`config.mk`:
```
export PLATFORM = asap7
export DESIGN_NAME = mouse_receiver
export DESIGN_NICKNAME = d
export VERILOG_FILES = /design/src/rtl/mouse_receiver.sv
export SDC_FILE = /design/constraint.sdc
export NUM_CORES = 1
export LEC_CHECK = 0
export ABC_AREA = 1
export BUFFER_PORTS_ARGS = -buffer_cell BUFx3_ASAP7_75t_R
export CORE_MARGIN = 1.2
export CORE_UTILIZATION = 55
export CORNER = BC
export DETAILED_ROUTE_END_ITERATION = 6
export PLACE_DENSITY_LB_ADDON = 0.15
export SLEW_MARGIN = 20
export SYNTH_ARGS = -nofsm -noshare
export SYNTH_HDL_FRONTEND = slang
export SYNTH_SLANG_ARGS = --single-unit
export TNS_END_PERCENT = 20
```
`constraint.sdc`:
```
# times in ps, capacitances in fF
create_clock -name CLK -period 250 [get_ports CLK]
set_input_delay 50 -clock CLK [delete_from_list [all_inputs] [get_ports CLK]]
set_output_delay 50 -clock CLK [all_outputs]
set_load 1 [all_outputs]
```
`src/rtl/mouse_receiver.sv`:
```
// PS/2 mouse receive path: synchronizes the PS/2 clock/data pins, deframes
// 11-bit frames (start, 8 data LSB-first, odd parity, stop) and reports each byte with error flags.
module mouse_receiver #(
    parameter int unsigned TIMEOUT_CYCLES = 50000
) (
    input  logic       CLK,
    input  logic       RESET_N,
    input  logic       CLK_MOUSE_IN,
    input  logic       DATA_MOUSE_IN,
    input  logic       READ_ENABLE,
    output logic       BYTE_READ,
    output logic [1:0] BYTE_ERROR_CODE,
    output logic [7:0] BYTE
);

    localparam int unsigned TO_W = $clog2(TIMEOUT_CYCLES + 1);
    localparam logic [TO_W-1:0] TO_LAST = TO_W'(TIMEOUT_CYCLES - 1);

    typedef enum logic [2:0] {
        IDLE   = 3'd0,
        DATA   = 3'd1,
        PARITY = 3'd2,
        STOP   = 3'd3,
        DONE   = 3'd4
    } state_t;

    state_t          state, state_nxt;
    logic            clk_meta, clk_sync, clk_prev;
    logic            data_meta, data_sync;
    logic [2:0]      bit_cnt, bit_cnt_nxt;
    logic [TO_W-1:0] timeout_cnt, timeout_nxt;
    logic [7:0]      shift_reg, shift_nxt;
    logic            parity_bit, parity_bit_nxt;
    logic            stop_err, stop_err_nxt;
    logic            fe_c;
    logic            in_frame_c;

    // Clock flops reset high so releasing reset never looks like a falling edge.
    always_ff @(posedge CLK or negedge RESET_N) begin
        if (!RESET_N) begin
            clk_meta  <= 1'b1;
            clk_sync  <= 1'b1;
            clk_prev  <= 1'b1;
            data_meta <= 1'b0;
            data_sync <= 1'b0;
        end else begin
            clk_meta  <= CLK_MOUSE_IN;
            clk_sync  <= clk_meta;
            clk_prev  <= clk_sync;
            data_meta <= DATA_MOUSE_IN;
            data_sync <= data_meta;
        end
    end

    assign fe_c       = clk_prev & ~clk_sync;
    assign in_frame_c = (state == DATA) || (state == PARITY) || (state == STOP);

    // Frame sequencing, bit collection and inter-edge timeout.
    always_comb begin
        state_nxt      = state;
        bit_cnt_nxt    = bit_cnt;
        shift_nxt      = shift_reg;
        parity_bit_nxt = parity_bit;
        stop_err_nxt   = stop_err;
        timeout_nxt    = fe_c ? '0 : timeout_cnt + TO_W'(1);

        case (state)
            IDLE: begin
                timeout_nxt = '0;
                bit_cnt_nxt = '0;
                if (fe_c && !data_sync && READ_ENABLE) begin
                    state_nxt = DATA;
                end
            end
            DATA: begin
                if (fe_c) begin
                    shift_nxt = {data_sync, shift_reg[7:1]};
                    if (bit_cnt == 3'd7) begin
                        bit_cnt_nxt = '0;
                        state_nxt   = PARITY;
                    end else begin
                        bit_cnt_nxt = bit_cnt + 3'd1;
                    end
                end
            end
            PARITY: begin
                if (fe_c) begin
                    parity_bit_nxt = data_sync;
                    state_nxt      = STOP;
                end
            end
            STOP: begin
                if (fe_c) begin
                    stop_err_nxt = ~data_sync;
                    state_nxt    = DONE;
                end
            end
            DONE: begin
                timeout_nxt = '0;
                state_nxt   = IDLE;
            end
            default: begin
                timeout_nxt = '0;
                state_nxt   = IDLE;
            end
        endcase

        // A stalled mouse clock abandons the frame, even if an edge arrives this cycle.
        if (in_frame_c && (timeout_cnt == TO_LAST)) begin
            state_nxt   = IDLE;
            bit_cnt_nxt = '0;
            timeout_nxt = '0;
            shift_nxt   = shift_reg;
        end
    end

    always_ff @(posedge CLK or negedge RESET_N) begin
        if (!RESET_N) begin
            state       <= IDLE;
            bit_cnt     <= '0;
            timeout_cnt <= '0;
            shift_reg   <= '0;
            parity_bit  <= 1'b0;
            stop_err    <= 1'b0;
        end else begin
            state       <= state_nxt;
            bit_cnt     <= bit_cnt_nxt;
            timeout_cnt <= timeout_nxt;
            shift_reg   <= shift_nxt;
            parity_bit  <= parity_bit_nxt;
            stop_err    <= stop_err_nxt;
        end
    end

    // Delivery registers; byte and error code hold until the next completed frame.
    always_ff @(posedge CLK or negedge RESET_N) begin
        if (!RESET_N) begin
            BYTE_READ       <= 1'b0;
            BYTE            <= 8'h00;
            BYTE_ERROR_CODE <= 2'b00;
        end else begin
            BYTE_READ <= (state == DONE);
            if (state == DONE) begin
                BYTE            <= shift_reg;
                BYTE_ERROR_CODE <= {stop_err, ~(^{shift_reg, parity_bit})};
            end
        end
    end

endmodule

```
Word level (Yosys, flattened, before mapping):

Cells that the tools add are included.

* add/sub/neg operators: 2
* eq/ne operators: 11
* muxes and demuxes: 14
* bitwise operators: 5
* reduce and logical (&&, ||, !) cells: 15

Operators with widths (number)
* 2-to-1 mux 16 bit: 3
* 2-to-1 mux 3 bit: 9
* adder 16 x 1 -> 16 bit (second input constant): 1
* == test 16 bit (second input constant): 1
* one-hot mux 3 bit (4 select lines): 1
* != test 3 x 2 -> 1 bit (second input constant): 3
* XOR reduction 9 bit: 1
* == test 3 x 2 -> 1 bit (second input constant): 2
* == test 3 bit (second input constant): 2
* one-hot mux 3 bit (2 select lines): 1
* AND reduction 2 bit: 3
* AND reduction 5 bit: 1
* inverter 1 bit: 4
* adder 3 x 1 -> 3 bit (second input constant): 1
* == test 3 x 1 -> 1 bit (second input constant): 1
* logical AND 1 bit: 3
* zero test 3 bit: 1
* != test 3 x 1 -> 1 bit (second input constant): 1
* != test 3 bit (second input constant): 1
* AND reduction 3 bit: 1
* nonzero test 3 bit: 1
* OR reduction 3 bit: 1
* logical OR 1 bit: 2
* AND 1 bit: 1
* zero test 1 bit: 1

* register bits: 48
* input port bits: 5

Logic depth before layout (Yosys ltp):

Gate-level depths: netlist of run 1.

* depth after elaboration: 7
* depth in mapped cells: 9

Worst setup path before layout of run 1:

OpenSTA, ideal clock, no wires.

* kind: flip-flop to flip-flop
* start point: register timeout_cnt[0]
* end point: register shift_reg[3]
* setup time: 15.5 ps
* data arrival time: 186.4 ps
* required time: 234.5 ps
* setup slack: 48.2 ps
* stages on the path, launching flop included: 10
* cell sequence: DFFASRHQNx1 > NOR2x2 > NAND2x2 > NOR2x2 > NAND2x2 > OAI21x1 > NOR2x2 > BUFx12f > NAND2x2 > OAI21x1

* cells in the longest elaborated chain, start to end: 4

RTL lines
* from (decl): line 31 `logic [TO_W-1:0] timeout_cnt, timeout_nxt;`
* from (signal assigned): line 128 `timeout_cnt <= timeout_nxt;`
* == test 16 bit: line 109 `if (in_frame_c && (timeout_cnt == TO_LAST)) begin`
* logical AND 1 bit: line 109
* inverter 1 bit (no source line)
* AND reduction 3 bit (no source line)
* to (signal assigned): line 129 `shift_reg <= shift_nxt;`
* to (decl): line 32 `logic [7:0] shift_reg, shift_nxt;`

Every way passes these cells.
A chain may end at the register's enable or synchronous reset.

Worst setup path after layout of run 1:

* start point: register timeout_cnt[0]
* end point: register shift_reg[6]

Same word-level chain as after synthesis.

==> key figures, run 1 <==
Worst setup path
  • R2R setup slack: around 20 ps
  • Worst R2R Start: timeout_cnt[0]
  • CP startpoint: timeout_cnt[0]
  • WP depth: 8
  • Worst path top cell family by delay: simple AND/OR/NAND/NOR gates
  • WP buf/inv: 0
  • Critical path class: flop to flop
  • Critical Path AT: between 200 and 300 ps
  • Slowest CP cell: DFFASRHQNx1
  • Reg2Reg Depth: 8
  • Crit path largest cell delay: 57 ps
  • CP endpoint kind: flop
  • Worst path cell trace: NOR2x2 -> NAND2x2 -> NOR2x2 -> NAND2x2 -> OAI21x1 -> NOR2x2 -> NOR2x1 -> AOI21x1
  • Reg2reg end: shift_reg[6]
  • CP dominant cell by count: NOR2x2
  • Critical Path Source Type: flop
  • Crit-path max FO: 17
  • Worst setup path end: shift_reg[6]
  • WP data required: between 200 and 300 ps

Yosys
  • Synth cell types: 23
  • Yosys top cell area share: ~47%
  • Commonest cells in the synthesized netlist: DFFASRHQNx1 (48), INVx1 (41), NOR2x1 (39), NAND2x1 (29), AND3x1 (15)
  • Synthesis warning total: 1
  • Primary FF master, synth: DFFASRHQNx1
  • Seq/Total Area, Yosys: 46.9%
  • Async SR Flop Fraction: 100%
  • #FFs+latches synth: between 40 and 50
  • Most used standard cell by instance count after synthesis: DFFASRHQNx1
  • Synth top area cells: DFFASRHQNx1 (47%), NOR2x1 (8.8%), NAND2x1 (6.5%)
  • Cell accounting for the most synthesized area: DFFASRHQNx1
  • Avg Inst Size Synth: 0.145 um2
  • Syn Inst Count: between 200 and 300
  • Post-Syn Area: 38.8 um2

Timing
  • Setup_tns: 0 ps
  • Hold slack final: approximately 4.5 ps
  • Clk_skew: 5.19 ps
  • Unrepaired setup endpoints after global routing: false
  • Post-route minimum period: 230 ps
  • Period utilization: 92.1%
  • Worst-Margin Slew: about 120 ps
  • Fmax: between 4 and 5 GHz
  • Max-slew violations: 0
  • Final setup violation count: 0
  • Max-Slew Margin vs Limit: slightly above 60%
  • Hold Fails Final Rpt: 0

Power
  • Sw Share: roughly 39%
  • Sequential Power Share: approximately 34%
  • Power Density: between 20000 and 30000 nW/um2
  • Switching pwr: approximately 0.5 mW
  • Leakage power: just over 20 nW
  • Clock Power Share: between 10% and 20%
  • Combinational Power Share: between 50% and 60%
  • Peak supply drop: roughly 8.4 mV
  • Int Pwr: 0.780 mW

Detailed routing
  • M3 wire length: around 280 um
  • Drt via density: roughly 5.6
  • Via count: 2252
  • Number of routed nets with antenna violations: 0
  • WL final: 536 um
  • DRT M2 WL: 211 um
  • DR WL M4: approximately 33 um
  • # DRC: 0
  • Detailed router's first-iteration violation count: 38
  • Pre-Repair DR Iteration Count: 3
  • Routed WL per cell: 1.34 um

Final layout
  • Fillcell total: ~350
  • Layout cell share with drive strength beyond 1: 22.4%
  • FF+latch area: between 15 and 20 um2
  • Multi-input gate area: between 15 and 20 um2
  • Antenna Cells: 0
  • Max reg flops: 16
  • Synth-to-Final Area Change: 15.6%
  • Nets: 343

GRT
  • First-pass GRT wire length: between 900 and 1000 um
  • Vias in the first global route: approximately 2100
  • Largest net degree at the start of global routing: 49
  • Total track usage: 6.33%
  • Total grt overflow: 0

Clocking
  • Worst-skew pair later-pin latency: around 43 ps
  • CTS HTree Levels: 2
  • TritonCTS Buffers: 5
  • Clock sinks: 48
  • Clk slew on worst S/H paths: about 30 ps
  • TritonCTS clock tree: built
  • Root Buffer: BUFx2
  • Setup bufs post-CTS: 0
  • Number of hold buffers added after CTS: 0
  • Clock Path Buffers: 2
  • Post-cts resize count: 0

Floorplanning
  • Row count: 30
  • Core Box Area: approximately 67 um2
  • DIE HEIGHT: 10.8 um
  • Die Area: roughly 120 um2
  • Starting density of the core: 57.6%
  • Io pins: 16
  • Chip Width: 10.8 um

Run
  • Max Cap Viol: 0

Status
  • Status: complete, no violations

Placed design
  • IO buf count: 15
  • GP Congestion: 0.528
  • HPWL after DPL: a little over 400 um

Worst hold path
  • Worst min path class: input pin to flop
-- logic make-up (layout without fill, tap and decap cells) --
logic type | Yosys count | after routing | synth area share, %
AOI/OAI and AO/OA | 42 | 42 | 11.8
DFF | 48 | 48 | 46.9
buffers and inverters | 50 | 74 | 6.58
and+or+nand+nor | 110 | 110 | 27.6
other | 1 | 48 | 0.113
xor gates and xnor gates | 17 | 17 | 7.03
-- layer usage --
metal | vias to the layer above | share of wire, % | global-route usage, %
M7 | - | 0 | 0
M6 | 0 | 0 | 0
M5 | 0 | 2.1 | 1.51
M4 | 13 | 6.2 | 1.91
M3 | 58 | 52 | 13.3
M2 | 1275 | 39 | 14.0
M1 | 906 | - | -
-- cells in the final DEF, fill, tap and decap left out --
cell,netlist,final
OAI21x1,14,14
AOI211x1,1,1
BUFx2,2,5
NOR2x1,39,39
AO21x1,12,12
AOI21x1,12,12
NAND2x1,29,29
XNOR2x2,4,4
INVx1,41,41
OA21x2,3,3
NOR3x1,3,3
NOR2x2,6,6
OR2x2,1,1
NAND3x2,1,1
BUFx8,0,1
TIEHIx1,1,48
NAND3x1,1,1
NAND2x2,4,4
AND2x2,11,11
AND3x1,15,15
XOR2x2,13,13
BUFx3,0,19
BUFx12,0,2
DFFASRHQNx1,48,48
INVx2,6,6
-- final cells by class --
| type | instances | share of cell area [%] |
|---|---|---|
| tie cells | 48 | 4.68 |
| repair buffers | 19 | 3.71 |
| multi-input cells | 169 | 40.1 |
| clock buffers | 8 | 2.24 |
| well taps | 60 | 3.90 |
| flip-flops and latches | 48 | 40.6 |
| inverters | 47 | 4.78 |
-- worst reg2reg max path, delay by kind of cell (launching register included) --
kind | cells | stage delay, ps
simple gates | 6 | 129
compound gates | 2 | 31
flops | 1 | 57
-- worst min-delay path by stage --
| stage | from | to | slack [ps] | cells past startpoint |
|---|---|---|---|---|
| 2_1_floorplan | RESET_N | clk_meta | 24 | 0 |
| 3_3_place_gp | data_meta | data_sync | 31 | 1 |
| 3_5_place_dp | data_meta | data_sync | 31 | 1 |
| 4_1_cts | CLK_MOUSE_IN | clk_meta | 3 | 1 |
| 5_1_grt | CLK_MOUSE_IN | clk_meta | 0.7 | 1 |
| 6_report | CLK_MOUSE_IN | clk_meta | 5 | 1 |
-- per-stage QoR --
stage | total power [mW] | instance area [um2] | instances | setup WS (ps) | util, %
floorplan | 1.00 | 40.8 | 315 | 48.2 | -
global placement | 1.10 | 43.8 | 391 | 32.5 | 65.1
detailed placement | 1.10 | 43.8 | 391 | 27.0 | 65.1
CTS | 1.29 | 44.8 | 399 | 22.1 | 66.6
global route | 1.34 | 44.8 | 399 | 11.1 | 66.6
finish | 1.29 | 44.8 | 399 | 19.7 | 66.6
-- power by group through the flow --
| stage | sequential [mW] | clock, mW | combinational [mW] |
|---|---|---|---|
| 3_3_place_gp | 0.446 | 0 | 0.653 |
| 6_report | 0.439 | 0.190 | 0.657 |
| 2_1_floorplan | 0.447 | 0 | 0.558 |
| 5_1_grt | 0.445 | 0.201 | 0.692 |
| 4_1_cts | 0.439 | 0.193 | 0.660 |
| 3_5_place_dp | 0.447 | 0 | 0.657 |
(Power assumes the default switching activity.)
==> run 2, diff against run 1 <==
- ABC_AREA: 1 -> not set
- CORE_UTILIZATION: 55 -> 40
==> key figures, run 2 <==
Detailed routing
  • WL final: 505 um (was 536 um)
  • Pre-Repair DR Iteration Count: 3 (unchanged)
  • # DRC: 0 (unchanged)
  • DRT M2 WL: 221 um (was 211 um)
  • Detailed router's first-iteration violation count: 36 (was 38)
  • Via count: 2095 (was 2252)
  • M3 wire length: 243 um (was 280 um)
  • Number of routed nets with antenna violations: 0 (unchanged)
  • Drt via density: 5.92 (was 5.64)
  • Routed WL per cell: 1.43 um (was 1.34 um)
  • DR WL M4: 32 um (was 33 um)

GRT
  • First-pass GRT wire length: 847 um (was 937 um)
  • Routing usage on M3: 8.89% (was 13.3%)
  • Busiest layer in global routing: M2 (unchanged)
  • GR Util M2: 11.7% (was 14.0%)
  • Total track usage: 4.76% (was 6.33%)
  • Vias in the first global route: 1842 (was 2082)
  • Total grt overflow: 0 (unchanged)
  • Largest net degree at the start of global routing: 49 (unchanged)
  • M4 Resource Use GR: 1.68% (was 1.91%)

Clocking
  • CTS HTree Levels: 2 (unchanged)
  • Clock Path Buffers: 2 (unchanged)
  • TritonCTS Buffers: 5 (unchanged)
  • Post-cts resize count: 0 (unchanged)
  • Clk slew on worst S/H paths: 30 ps (about the same)
  • Clock sinks: 48 (unchanged)
  • Root Buffer: BUFx2 (unchanged)
  • TritonCTS clock tree: built (unchanged)
  • Worst-skew pair later-pin latency: 41 ps (was 43 ps)
  • Number of hold buffers added after CTS: 0 (unchanged)
  • Setup bufs post-CTS: 0 (unchanged)

Worst hold path
  • Worst min path class: input pin to flop (unchanged)
  • HP Start: CLK_MOUSE_IN (unchanged)

Placed design
  • HPWL after DPL: 368 um (was 411 um)
  • Post-Place Cell Area: 39.2 um2 (was 43.8 um2)
  • IO buf count: 15 (unchanged)
  • GP Congestion: 0.542 (was 0.528)

Power
  • Int Pwr: 0.555 mW (was 0.780 mW)
  • Leakage power: 18.5 nW (was 20.6 nW)
  • Switching pwr: 0.308 mW (was 0.506 mW)
  • Sw Share: 35.7% (was 39.4%)
  • Combinational Power Share: 43.0% (was 51.1%)
  • Peak supply drop: 6.40 mV (was 8.42 mV)
  • Power Density: 21700 nW/um2 (was 28700 nW/um2)
  • Clock Power Share: 14.3% (was 14.8%)
  • Sequential Power Share: 42.8% (was 34.1%)

Yosys
  • Synth cell types: 26 (was 23)
  • Synth top area cells: DFFASRHQNx1 (53%), NAND2x1 (7.7%), OA21x2 (6.0%) (was DFFASRHQNx1 (47%), NOR2x1 (8.8%), NAND2x1 (6.5%))
  • Avg Inst Size Synth: 0.154 um2 (was 0.145 um2)
  • Primary FF master, synth: DFFASRHQNx1 (unchanged)
  • Syn Inst Count: 223 (was 268)
  • Async SR Flop Fraction: 100% (unchanged)
  • #FFs+latches synth: 48 (unchanged)
  • Post-Syn Area: 34.2 um2 (was 38.8 um2)
  • Most used standard cell by instance count after synthesis: DFFASRHQNx1 (unchanged)
  • Cell accounting for the most synthesized area: DFFASRHQNx1 (unchanged)
  • Commonest cells in the synthesized netlist: DFFASRHQNx1 (48), NAND2x1 (30), INVx1 (27), OA21x2 (20), AND3x1 (16) (was DFFASRHQNx1 (48), INVx1 (41), NOR2x1 (39), NAND2x1 (29), AND3x1 (15))
  • Synthesis warning total: 1 (unchanged)
  • Yosys top cell area share: 53.2% (was 46.9%)
  • Seq/Total Area, Yosys: 53.2% (was 46.9%)

Timing
  • Setup_tns: 0 ps (unchanged)
  • Hold slack final: 3.94 ps (was 4.50 ps)
  • Unrepaired setup endpoints after global routing: false (unchanged)
  • Worst-Margin Slew: 117 ps (was 121 ps)
  • Post-route minimum period: 219 ps (was 230 ps)
  • Fmax: 4.56 GHz (was 4.34 GHz)
  • Clk_skew: 4.15 ps (was 5.19 ps)
  • Max-Slew Margin vs Limit: 63.5% (was 62.1%)
  • Max-slew violations: 0 (unchanged)
  • Final setup violation count: 0 (unchanged)
  • Period utilization: 87.6% (was 92.1%)
  • Hold Fails Final Rpt: 0 (unchanged)

Final layout
  • Max reg flops: 16 (unchanged)
  • Antenna Cells: 0 (unchanged)
  • Layout cell share with drive strength beyond 1: 24.3% (was 22.4%)
  • Fillcell total: 459 (was 346)
  • Nets: 293 (was 343)
  • Synth-to-Final Area Change: 16.1% (was 15.6%)
  • Design area: 39.8 um2 (was 44.8 um2)
  • Commonest non-fill, non-tap cells in the layout: DFFASRHQNx1 (48), TIEHIx1 (48), NAND2x1 (30), INVx1 (27), OA21x2 (20) (was DFFASRHQNx1 (48), TIEHIx1 (48), INVx1 (41), NOR2x1 (39), NAND2x1 (29))
  • Multi-input gate area: 14.4 um2 (was 18.0 um2)
  • FF+latch area: 18.2 um2 (unchanged)

Floorplanning
  • DIE HEIGHT: 11.7 um (was 10.8 um)
  • Chip Width: 11.7 um (was 10.8 um)
  • Io pins: 16 (unchanged)
  • Core Box Area: 81.8 um2 (was 67.4 um2)
  • Starting density of the core: 41.9% (was 57.6%)
  • Die Area: 136 um2 (was 117 um2)
  • Row count: 33 (was 30)

Worst setup path
  • Critical path class: flop to flop (unchanged)
  • WP data required: 281 ps (was 276 ps)
  • Critical Path AT: 250 ps (was 257 ps)
  • Critical Path Source Type: flop (unchanged)
  • CP startpoint: timeout_cnt[1] (was timeout_cnt[0])
  • Worst R2R Start: timeout_cnt[1] (was timeout_cnt[0])
  • CP endpoint kind: flop (unchanged)
  • Crit-path max FO: 6 (was 17)

Status
  • Status: complete, no violations (unchanged)

Run
  • Max Cap Viol: 0 (unchanged)
## run 2: cell count changes after synthesis, sizes merged, moves of 5 or more
cell	before	now
AND4	0	5
OR4	0	5
AO21	12	4
OA21	3	20
NOR2	45	4
OAI21	14	2
XOR2	13	3
OR3	0	9
OR2	1	8
INV	47	27
## run 2: logic make-up after synthesis
group                     count (synthesis)  share of synthesized area [%]
xor gates and xnor gates                 10                           4.73
buffers and inverters                    33                           4.77
DFF                                      48                           53.2
AOI/OAI and AO/OA                        41                           13.2
and+or+nand+nor                          90                           24.0
other                                     1                          0.128
## run 2: path summary, 6_finish.rpt
kind                                   end  slack, ps  depth (start not counted)
max                        timeout_cnt[15]         31                          5
min                               clk_meta          4                          1
max reg2reg                timeout_cnt[15]         31                          5
min reg2reg                      data_sync         29                          1
max in group asynchronous         clk_prev        181                          1
min in group asynchronous  timeout_cnt[12]         17                          1
## run 2: per-layer routing
metal  share of wire, %  vias up
M1                    -      819
M2                   44     1192
M3                   48       76
M4                  6.3        8
M5                  1.6        0
M6                    0        0
M7                    0        -
## run 2: power groups by stage
stage,Sequential [mW],Clock [mW],Combinational (mW)
after floorplan,0.360,0,0.339
after detailed placement,0.377,0,0.373
after CTS,0.370,0.127,0.374
after global placement,0.376,0,0.372
after global routing,0.375,0.134,0.389
final,0.369,0.123,0.371
## run 2: critical path, cell delays in order, from the launching register on
cell and delay [ps]:
DFFASRHQNx1 55, OR5x1 49, OR4x1 41, OR4x1 35
XNOR2x1 12, AND2x4 15
## run 2: per-stage QoR
step,power [mW],instances,utilization [%],setup slack [ps]
2_1_floorplan,0.699,270,-,43.3
3_3_place_gp,0.748,347,48.0,36.4
3_5_place_dp,0.750,347,48.0,34.3
4_1_cts,0.871,354,48.6,31.5
5_1_grt,0.898,354,48.6,22.8
6_report,0.863,354,48.6,30.9
## run 2: area by class of cell
cell class                 count  area share (%)
sequential                    48            45.8
multi-input combinational    141            36.1
tie                           48            5.28
tap                           66            4.84
timing repair buffer          17            3.74
inverter                      27            2.97
clock buffer                   5           0.917
clock inverter                 2           0.367
==> run 3, diff against run 2 <==
- CELL_PAD_IN_SITES_DETAIL_PLACEMENT: not set -> 0
- CELL_PAD_IN_SITES_GLOBAL_PLACEMENT: not set -> 1
==> key figures, run 3 (synthesis results as in run 2) <==
Final layout
  • Fillcell total: 451 (was 459)
  • Multi-input gate area: 14.4 um2 (unchanged)
  • Commonest non-fill, non-tap cells in the layout: DFFASRHQNx1 (48), TIEHIx1 (48), NAND2x1 (30), INVx1 (27), OA21x2 (20) (unchanged)
  • Layout cell share with drive strength beyond 1: 24.6% (was 24.3%)
  • Max reg flops: 16 (unchanged)
  • Synth-to-Final Area Change: 16.8% (was 16.1%)
  • Antenna Cells: 0 (unchanged)
  • Nets: 293 (unchanged)
  • FF+latch area: 18.2 um2 (unchanged)

Floorplanning
  • DIE HEIGHT: 11.7 um (unchanged)
  • Core Box Area: 81.8 um2 (unchanged)
  • Starting density of the core: 41.9% (unchanged)
  • Row count: 33 (unchanged)
  • Die Area: 136 um2 (unchanged)
  • Chip Width: 11.7 um (unchanged)
  • Io pins: 16 (unchanged)

Placed design
  • IO buf count: 15 (unchanged)
  • GP Congestion: 0.502 (was 0.542)
  • HPWL after DPL: 371 um (was 368 um)

Status
  • Status: complete, no violations (unchanged)

Worst setup path
  • Crit path largest cell delay: 58 ps (was 55 ps)
  • Worst path cell trace: OR3x1 -> NOR2x1 -> AND4x1 -> NOR2x1 -> AND2x2 (was OR5x1 -> OR4x1 -> OR4x1 -> XNOR2x1 -> AND2x4)
  • Crit-path max FO: 16 (was 6)
  • Slowest CP cell: DFFASRHQNx1 (unchanged)
  • CP endpoint kind: flop (unchanged)
  • Critical path class: flop to flop (unchanged)
  • WP buf/inv: 0 (unchanged)
  • Critical Path Source Type: flop (unchanged)
  • Worst path top cell family by delay: simple AND/OR/NAND/NOR gates (unchanged)
  • WP data required: 292 ps (was 281 ps)
  • Critical Path AT: 260 ps (was 250 ps)
  • CP dominant cell by count: NOR2x1 (was OR4x1)

Detailed routing
  • Drt via density: 5.77 (was 5.92)
  • Number of routed nets with antenna violations: 0 (unchanged)
  • Routed WL per cell: 1.45 um (was 1.43 um)
  • Detailed router's first-iteration violation count: 57 (was 36)
  • Pre-Repair DR Iteration Count: 3 (unchanged)
  • WL final: 513 um (was 505 um)
  • # DRC: 0 (unchanged)
  • Via count: 2049 (was 2095)

Timing
  • Setup_tns: 0 ps (unchanged)
  • Post-route minimum period: 218 ps (was 219 ps)
  • Worst-Margin Slew: 114 ps (was 117 ps)
  • Hold Fails Final Rpt: 0 (unchanged)
  • Unrepaired setup endpoints after global routing: false (unchanged)
  • Final setup violation count: 0 (unchanged)
  • Max-Slew Margin vs Limit: 64.5% (was 63.5%)
  • Period utilization: 87.3% (was 87.6%)
  • Fmax: 4.58 GHz (was 4.56 GHz)
  • Clk_skew: 4.83 ps (was 4.15 ps)
  • Hold slack final: 3.81 ps (was 3.94 ps)
  • Max-slew violations: 0 (unchanged)

Power
  • Leakage power: 18.8 nW (was 18.5 nW)
  • Peak supply drop: 5.38 mV (was 6.40 mV)
  • Power Density: 22400 nW/um2 (was 21700 nW/um2)

Clocking
  • TritonCTS Buffers: 5 (unchanged)
  • Setup bufs post-CTS: 0 (unchanged)
  • Clk slew on worst S/H paths: 31 ps (was 30 ps)
  • CTS HTree Levels: 2 (unchanged)
  • Worst-skew pair later-pin latency: 41 ps (about the same)
  • Number of hold buffers added after CTS: 0 (unchanged)
  • TritonCTS clock tree: built (unchanged)
  • Clock Path Buffers: 2 (unchanged)
  • Clock sinks: 48 (unchanged)
  • Post-cts resize count: 0 (unchanged)
  • Root Buffer: BUFx2 (unchanged)

GRT
  • Total track usage: 4.94% (was 4.76%)
  • Largest net degree at the start of global routing: 49 (unchanged)
  • Vias in the first global route: 1906 (was 1842)
  • First-pass GRT wire length: 882 um (was 847 um)
  • Total grt overflow: 0 (unchanged)

Worst hold path
  • Worst min path class: input pin to flop (unchanged)

Run
  • Max Cap Viol: 0 (unchanged)
[run 3: area by class of cell]
| cell class | instances | share of cell area, % |
|---|---|---|
| clock buffer | 7 | 1.68 |
| tap | 66 | 4.81 |
| inverter | 27 | 2.95 |
| multi-input combinational | 141 | 35.9 |
| sequential | 48 | 45.5 |
| timing repair buffer | 17 | 3.72 |
| tie | 48 | 5.25 |
| clock inverter | 1 | 0.182 |
[run 3: stage by stage]
step | utilization [%] | cells | setup slack, ps | total power, mW | area (um2)
finish | 48.9 | 355 | 31.6 | 0.894 | 40.0
global route | 48.9 | 355 | 26.1 | 0.929 | 40.0
CTS | 48.9 | 355 | 33.5 | 0.902 | 40.0
detailed placement | 48.0 | 347 | 35.5 | 0.751 | 39.2
global placement | 48.0 | 347 | 37.1 | 0.749 | 39.2
floorplan | - | 270 | 43.3 | 0.699 | 36.3
[run 3: path summary, 6_finish.rpt]
kind,from,endpoint,slack (ps),depth (start not counted)
worst max register to register,timeout_cnt[0],timeout_cnt[1],32,5
min in group asynchronous,RESET_N,BYTE[0],17,1
max in group asynchronous,RESET_N,clk_sync,174,1
worst min register to register,clk_meta,clk_sync,32,1
worst max-delay path,timeout_cnt[0],timeout_cnt[1],32,5
worst min-delay path,CLK_MOUSE_IN,clk_meta,4,1
[run 3: routing by layer]
layer	track usage (%)	wire (um)
M4	1.68	30
M6	0	0
M7	0	0
M3	9.83	259
M2	11.3	213
M5	1.31	10
[run 3: power by group]
part           total [mW]  switching, mW  internal, mW
logic               0.371          0.147         0.224
clock network       0.154         0.0922        0.0619
registers           0.369         0.0697         0.299
total               0.894          0.309         0.585
[run 3: worst register-to-register path: stages (launching register included)]
cell and delay, ps:
DFFASRHQNx1 58, OR3x1 35, NOR2x1 12, AND4x1 35, NOR2x1 43, AND2x2 35
